$ cat config.mk
export PLATFORM = ihp-sg13g2
export DESIGN_NAME = frog_ctrl_flat
export DESIGN_NICKNAME = d
export VERILOG_FILES = /design/src/rtl/frog_ctrl_if.sv /design/src/rtl/frog_ctrl.sv /design/src/flat_wrapper.sv
export SDC_FILE = /design/constraint.sdc
export NUM_CORES = 1
export LEC_CHECK = 0
export BUFFER_PORTS_ARGS = -buffer_cell sg13g2_buf_2
export CAP_MARGIN = 20
export CORE_MARGIN = 22
export CORE_UTILIZATION = 51
export CTS_CLUSTER_DIAMETER = 150
export DETAILED_ROUTE_END_ITERATION = 10
export PLACE_DENSITY = 0.78
export SLEW_MARGIN = 20
export SYNTH_ARGS = -nofsm -noshare
export SYNTH_HDL_FRONTEND = slang
export SYNTH_SLANG_ARGS = --single-unit
$ cat constraint.sdc
create_clock -name clk -period 1.19 [get_ports clk]
set_input_delay 0.0595 -clock clk [delete_from_list [all_inputs] [get_ports clk]]
set_output_delay 0.0595 -clock clk [all_outputs]
set_load 0.005 [all_outputs]
$ cat src/rtl/frog_ctrl_if.sv
// Frog controller bus: frame/button/collision inputs and frog sprite/status outputs.
interface frog_ctrl_if;
  logic       frame_tick;
  logic       btn_up;
  logic       btn_down;
  logic       btn_left;
  logic       btn_right;
  logic       collision;
  logic [9:0] square_x;
  logic [9:0] square_y;
  logic [9:0] square_size;
  logic [1:0] lives;
  logic [7:0] score;
  logic       game_over;
  logic       win_pulse;

  // Stimulus side (video timing, buttons, hazard detector)
  modport master (
    output frame_tick, btn_up, btn_down, btn_left, btn_right, collision,
    input  square_x, square_y, square_size, lives, score, game_over, win_pulse
  );

  // Controller side
  modport slave (
    input  frame_tick, btn_up, btn_down, btn_left, btn_right, collision,
    output square_x, square_y, square_size, lives, score, game_over, win_pulse
  );
endinterface

$ cat src/rtl/frog_ctrl.sv
// Frog controller: frame-paced hop/cooldown/death/game-over state machine.
// Button presses are edge-latched between frame ticks and consumed on the tick.
module frog_ctrl #(
  parameter int X_MIN        = 96,
  parameter int X_MAX        = 544,
  parameter int Y_MAX        = 480,
  parameter int STEP         = 32,
  parameter int SIZE         = 32,
  parameter int START_X      = 320,
  parameter int START_Y      = 448,
  parameter int HOP_FRAMES   = 8,
  parameter int DEATH_FRAMES = 32,
  parameter int LIVES        = 3
) (
  input logic         clk,
  input logic         rst_n,
  frog_ctrl_if.slave  bus
);
  // One counter serves both cooldown and death; needs bit 2 for the blink.
  localparam int CMAX = (DEATH_FRAMES > HOP_FRAMES) ? DEATH_FRAMES : HOP_FRAMES;
  localparam int CW   = ($clog2(CMAX + 1) < 3) ? 3 : $clog2(CMAX + 1);

  localparam logic [9:0] XMIN_V  = 10'(X_MIN);
  localparam logic [9:0] XMAX_V  = 10'(X_MAX);
  localparam logic [9:0] YMAX_V  = 10'(Y_MAX);
  localparam logic [9:0] STEP_V  = 10'(STEP);
  localparam logic [9:0] SIZE_V  = 10'(SIZE);
  localparam logic [9:0] SX_V    = 10'(START_X);
  localparam logic [9:0] SY_V    = 10'(START_Y);

  // Pending/button bit order
  localparam int B_UP = 3, B_DN = 2, B_LF = 1, B_RT = 0;

  typedef enum logic [1:0] {PLAY, COOLDOWN, DYING, GAME_OVER} state_t;

  state_t        state_q, state_d;
  logic [9:0]    x_q, x_d, y_q, y_d;
  logic [1:0]    lives_q, lives_d;
  logic [7:0]    score_q, score_d;
  logic [CW-1:0] cnt_q, cnt_d;
  logic          win_q, win_d;
  logic [3:0]    btn, btn_prev, pend;

  logic          up_ok, dn_ok, lf_ok, rt_ok;
  logic [9:0]    y_up;

  assign btn = {bus.btn_up, bus.btn_down, bus.btn_left, bus.btn_right};

  // Latch rising edges between ticks; every tick flushes them, used or not.
  always_ff @(posedge clk or negedge rst_n) begin
    if (!rst_n) begin
      btn_prev <= '0;
      pend     <= '0;
    end else begin
      btn_prev <= btn;
      pend     <= bus.frame_tick ? 4'b0 : (pend | (btn & ~btn_prev));
    end
  end

  // Legality is checked on the current position, so updates never wrap.
  always_comb begin
    up_ok = (y_q >= STEP_V);
    dn_ok = ((y_q + STEP_V + SIZE_V) <= YMAX_V);
    lf_ok = (x_q >= (XMIN_V + STEP_V));
    rt_ok = ((x_q + STEP_V + SIZE_V) <= XMAX_V);
    y_up  = y_q - STEP_V;
  end

  // Next-state and datapath; nothing moves except on a frame tick.
  always_comb begin
    state_d = state_q;
    x_d     = x_q;
    y_d     = y_q;
    lives_d = lives_q;
    score_d = score_q;
    cnt_d   = cnt_q;
    win_d   = 1'b0;
    if (bus.frame_tick) begin
      unique case (state_q)
        PLAY: begin
          if (bus.collision) begin
            state_d = DYING;
            lives_d = lives_q - 2'd1;
            cnt_d   = CW'(DEATH_FRAMES);
          end else if (pend[B_UP]) begin
            if (up_ok) begin
              state_d = COOLDOWN;
              cnt_d   = CW'(HOP_FRAMES);
              if (y_up == 10'd0) begin
                // Reached the far bank: score and respawn.
                x_d     = SX_V;
                y_d     = SY_V;
                score_d = score_q + 8'd1;
                win_d   = 1'b1;
              end else begin
                y_d = y_up;
              end
            end
          end else if (pend[B_DN]) begin
            if (dn_ok) begin
              y_d     = y_q + STEP_V;
              state_d = COOLDOWN;
              cnt_d   = CW'(HOP_FRAMES);
            end
          end else if (pend[B_LF]) begin
            if (lf_ok) begin
              x_d     = x_q - STEP_V;
              state_d = COOLDOWN;
              cnt_d   = CW'(HOP_FRAMES);
            end
          end else if (pend[B_RT]) begin
            if (rt_ok) begin
              x_d     = x_q + STEP_V;
              state_d = COOLDOWN;
              cnt_d   = CW'(HOP_FRAMES);
            end
          end
        end
        COOLDOWN: begin
          if (bus.collision) begin
            state_d = DYING;
            lives_d = lives_q - 2'd1;
            cnt_d   = CW'(DEATH_FRAMES);
          end else begin
            cnt_d = cnt_q - CW'(1);
            if (cnt_q == CW'(1)) state_d = PLAY;
          end
        end
        DYING: begin
          cnt_d = cnt_q - CW'(1);
          if (cnt_q == CW'(1)) begin
            if (lives_q == 2'd0) begin
              state_d = GAME_OVER;
            end else begin
              state_d = PLAY;
              x_d     = SX_V;
              y_d     = SY_V;
            end
          end
        end
        GAME_OVER: begin
          if (|pend) begin
            state_d = PLAY;
            lives_d = 2'(LIVES);
            score_d = 8'd0;
            x_d     = SX_V;
            y_d     = SY_V;
          end
        end
        default: state_d = PLAY;
      endcase
    end
  end

  // Game state registers
  always_ff @(posedge clk or negedge rst_n) begin
    if (!rst_n) begin
      state_q <= PLAY;
      x_q     <= SX_V;
      y_q     <= SY_V;
      lives_q <= 2'(LIVES);
      score_q <= 8'd0;
      cnt_q   <= '0;
      win_q   <= 1'b0;
    end else begin
      state_q <= state_d;
      x_q     <= x_d;
      y_q     <= y_d;
      lives_q <= lives_d;
      score_q <= score_d;
      cnt_q   <= cnt_d;
      win_q   <= win_d;
    end
  end

  assign bus.square_x    = x_q;
  assign bus.square_y    = y_q;
  assign bus.square_size = ((state_q == DYING) && cnt_q[2]) ? 10'd0 : SIZE_V;
  assign bus.lives       = lives_q;
  assign bus.score       = score_q;
  assign bus.game_over   = (state_q == GAME_OVER);
  assign bus.win_pulse   = win_q;
endmodule
$ cat src/flat_wrapper.sv
// flat-port wrapper written by rule: the top's interface ports become plain ports
module frog_ctrl_flat 
#(
  parameter int X_MIN        = 96,
  parameter int X_MAX        = 544,
  parameter int Y_MAX        = 480,
  parameter int STEP         = 32,
  parameter int SIZE         = 32,
  parameter int START_X      = 320,
  parameter int START_Y      = 448,
  parameter int HOP_FRAMES   = 8,
  parameter int DEATH_FRAMES = 32,
  parameter int LIVES        = 3
)
  (clk, rst_n, bus_frame_tick, bus_btn_up, bus_btn_down, bus_btn_left, bus_btn_right, bus_collision, bus_square_x, bus_square_y, bus_square_size, bus_lives, bus_score, bus_game_over, bus_win_pulse);
  frog_ctrl_if bus_i ();
  input logic clk;
  input logic rst_n;
  input wire logic [$bits(bus_i.frame_tick)-1:0] bus_frame_tick;
  input wire logic [$bits(bus_i.btn_up)-1:0] bus_btn_up;
  input wire logic [$bits(bus_i.btn_down)-1:0] bus_btn_down;
  input wire logic [$bits(bus_i.btn_left)-1:0] bus_btn_left;
  input wire logic [$bits(bus_i.btn_right)-1:0] bus_btn_right;
  input wire logic [$bits(bus_i.collision)-1:0] bus_collision;
  output wire logic [$bits(bus_i.square_x)-1:0] bus_square_x;
  output wire logic [$bits(bus_i.square_y)-1:0] bus_square_y;
  output wire logic [$bits(bus_i.square_size)-1:0] bus_square_size;
  output wire logic [$bits(bus_i.lives)-1:0] bus_lives;
  output wire logic [$bits(bus_i.score)-1:0] bus_score;
  output wire logic [$bits(bus_i.game_over)-1:0] bus_game_over;
  output wire logic [$bits(bus_i.win_pulse)-1:0] bus_win_pulse;
  assign bus_i.frame_tick = bus_frame_tick;
  assign bus_i.btn_up = bus_btn_up;
  assign bus_i.btn_down = bus_btn_down;
  assign bus_i.btn_left = bus_btn_left;
  assign bus_i.btn_right = bus_btn_right;
  assign bus_i.collision = bus_collision;
  assign bus_square_x = bus_i.square_x;
  assign bus_square_y = bus_i.square_y;
  assign bus_square_size = bus_i.square_size;
  assign bus_lives = bus_i.lives;
  assign bus_score = bus_i.score;
  assign bus_game_over = bus_i.game_over;
  assign bus_win_pulse = bus_i.win_pulse;
  frog_ctrl #(.X_MIN(X_MIN), .X_MAX(X_MAX), .Y_MAX(Y_MAX), .STEP(STEP), .SIZE(SIZE), .START_X(START_X), .START_Y(START_Y), .HOP_FRAMES(HOP_FRAMES), .DEATH_FRAMES(DEATH_FRAMES), .LIVES(LIVES)) u_core (.clk(clk), .rst_n(rst_n), .bus(bus_i));
endmodule
==> metrics.md <==
| Metric | Value |
|---|---|
| Result of the run | complete, but fails checks |
| Violations in the final reports | setup timing |
| Clock sink count | 37 |
| Number of max-fanout violations in the final report | 0 |
| Die Span Y | 137 um |
| #FFs+latches synth | 37 |
| Routed length on Metal2 | 5.45 mm |
| Total routing usage reported by global routing | 0.0734 |
| Data required, critical path | 1.30 ns |
| Measured slew at the worst slew-check pin | 0.259 ns |
| Largest fanout on the critical path | 6 |
| Total clock buffers created by CTS | 9 |
| CTS Root Cell | sg13g2_buf_4 |
| Effective utilization at floorplan | 0.524 |
| Syn Inst Count | 314 |
| Post-layout net count | 443 |
| Number of buffers added on ports | 30 |
| Last weighted congestion value of the routability-driven placer | 0.501 |
| Kind of critical path | flop to flop |
| Area growth syn-to-layout | 28.2% |
| Average cell area after synthesis | 13.9 sq um |
| Worst-skew pair later-pin latency | 0.23 ns |
| Total power draw | 5.18 mW |
| Number of gates on the worst path with buffers counted | 8 |
| Sum of negative setup slack | -0.956 ns |
| Clock-pin slew reported for the worst setup and hold paths after clock tree synthesis | 0.05 ns |
| Total number of yosys warnings | 1 |
| Total standard cell area after synthesis | 0.00438 sq mm |
| Number of levels in the clock H-tree | 3 |
| Tcrit/Tclk final | 1.08 |
| CP Buf/Inv Count | 2 |
| R2R depth | 8 |
| Number of violations reported at the end of detailed-routing iteration 0 | 231 |
| Top cells by area, synth | sg13g2_dfrbpq_1, sg13g2_o21ai_1, sg13g2_a21oi_1, sg13g2_nand2_1, sg13g2_a21o_1 |
| Final clock skew | 0.00808 ns |
| Layout Cells excl Fill | 436 |
| Chip Width | 137 um |
| FMAX | 775 MHz |
| Critical path's slowest cell | sg13g2_nor4_2 |
| P_leak | 203 nW |
| Antenna violations before repair | 0 |
| Global-route wire length before repair | 15.2 mm |
| Wire length per cell | 22.9 um |
| Number of library cell types mapped by synthesis | 37 |
| Series of cell instances along the critical path | nand2b_2 > nor4_2 > a221oi_1 > buf_1 > o21ai_1 > buf_2 > nor3_2 > a21o_1 |
| Final slew viol count | 0 |
| Global route total overflow | 0 |
| Synth Flop Type | sg13g2_dfrbpq_1 |
| Final setup margin | -0.100 ns |
| Post-detailed-route count of antenna-violating nets | 0 |
| Slowest Stage Delay on Critical Path | 0.21 ns |
| Core Area | 0.00836 sq mm |
| Clock tree from TritonCTS | done |
| Metal4 wire length | 449 um |
| Number of I/O pins | 50 |
| Top post-synthesis cells by count | sg13g2_o21ai_1, sg13g2_dfrbpq_1, sg13g2_nand2_1 |
| Rows | 24 |
| Critical path's top delay family | simple AND/OR/NAND/NOR gates |
| Placed Cells | 403 |
| Most numerous cell in the Yosys netlist | sg13g2_o21ai_1 |
| Total inserted antenna cells | 0 |
| Hold WC Path Type | input port to async pin |
| Half-perimeter wire length of the detailed placement result | 7.59 mm |
| Average via count per standard cell | 5.75 |
| Sum of routed wire length over all layers | 9.98 mm |
| Count of unresolved DRC violations after routing | 0 |
| Worst max-slew margin expressed relative to the limit | 0.897 |
| Detail Route Metal3 WL | 4.09 mm |
| Highest layer used for signal routing | Metal4 |
| Worst setup EP type | flop |
| Top cell type's share of synthesized area | 0.414 |
| Total count of hold-check failures in the final report | 0 |
| Shortest clock period the worst path allows after layout | 1.29 ns |
| Number of max-cap violations | 0 |
| Share of cells above drive strength 1 | 0.211 |
| Number of tap cells inserted | 0 |
| Number of global-route vias before repair | 2488 |
| Length of the first detailed-routing pass in iterations | 4 |
| Largest net degree at the start of global routing | 9 |
| Full die area | 0.0187 sq mm |
| Setup crit start kind | flop |
| Power density over the cells | 923 mW/mm^2 |
| Routed via count | 2505 |
| Clock Path Buffers | 2 |
| Max IR drop VDD | 0.00996 V |
| RSZ-0062 raised after global routing | yes |
| Area leader, netlist | sg13g2_dfrbpq_1 |
| Sequential fraction of the synthesis area | 0.414 |
| Post-placement worst setup slack | -0.106 ns |
| Data arrival time at the worst-slack endpoint | 1.40 ns |
| Setup violations, final | 18 |
[per-stage QoR]
step | utilization | instance area, sq um | hold slack, ns
floorplan | - | 4520 | 0.0917
finish | 0.672 | 5620 | 0.0639
detailed placement | 0.607 | 5080 | 0.160
global placement | 0.607 | 5080 | 0.159
global route | 0.672 | 5620 | 0.0530
CTS | 0.656 | 5480 | 0.0590
[placed cells by master, fill, tap and decap left out, types with 8 or more instances in the layout]
cell,Yosys,final
sg13g2_nor3_1,11,9
sg13g2_tielo,1,19
sg13g2_o21ai_1,42,42
sg13g2_a21o_1,15,15
sg13g2_dfrbpq_1,37,29
sg13g2_buf_1,22,72
sg13g2_nor2_1,22,20
sg13g2_nand3_1,11,11
sg13g2_dfrbpq_2,0,8
sg13g2_and2_1,12,11
sg13g2_a21oi_2,1,8
sg13g2_inv_1,20,21
sg13g2_buf_4,3,9
sg13g2_nand2b_1,11,10
sg13g2_a21oi_1,25,18
sg13g2_nand2_1,27,24
sg13g2_buf_2,4,40
[path summary, 6_finish.rpt]
kind | start | to | slack, ns
max | u_core.bus.square_y[9] | u_core.bus.square_y[5] | -0.1
min in group clk | bus_frame_tick | u_core.bus.win_pulse | 0.08
max in group asynchronous | rst_n | u_core.bus.square_x[5] | 0.79
min | rst_n | u_core.pend[0] | 0.06
min reg2reg | u_core.bus.score[5] | u_core.bus.score[5] | 0.31
max reg2reg | u_core.bus.square_y[9] | u_core.bus.square_y[5] | -0.1
[power breakdown]
part | internal (mW) | switching [mW]
clock | 0.285 | 0.293
combinational | 1.06 | 1.26
sequential | 2.10 | 0.187
[layout make-up]
| class | count | area, sq um |
|---|---|---|
| clock buffers | 9 | 131 |
| clock inverters | 3 | 16.3 |
| fillers | 428 | 2750 |
| inverters | 21 | 123 |
| multi-input cells | 225 | 2270 |
| flip-flops and latches | 37 | 1830 |
| tie cells | 19 | 138 |
| repair buffers | 122 | 1110 |
[flip-flops by register name (all words and copies together) (netlist names)]
| register | cells |
|---|---|
| u_core.pend | 4 |
| u_core.bus.win_pulse | 1 |
| u_core.cnt_q | 6 |
| u_core.state_q | 2 |
| u_core.bus.square_x | 5 |
| u_core.btn_prev | 4 |
| u_core.bus.square_y | 5 |
| u_core.bus.score | 8 |
| u_core.bus.lives | 2 |
[layer usage]
metal | vias up | global-route usage
Metal5 | - | 0
Metal1 | 1318 | -
Metal2 | 1107 | 0.198
Metal3 | 80 | 0.107
Metal4 | 0 | 0.00130
[what timing repair did]
item	in CTS	in global routing
gates resized for setup	27	13
endpoints found under the hold margin	4	0
hold buffers	4	0
pin swaps	21	22
endpoints found under the setup margin	26	28
setup buffers	11	7
[cells by family (layout without fill, tap and decap cells)]
logic type	after synthesis	in the layout	share of synthesized area
AO/OA/AOI/OAI	93	93	0.215
XOR/XNOR	3	3	0.00994
buffers and inverters	51	155	0.0874
flip-flops	37	37	0.414
multiplexers	2	2	0.00829
other	1	19	0.00166
AND/OR/NAND/NOR	127	127	0.263
Note: power is estimated with default switching activity, not from simulation.
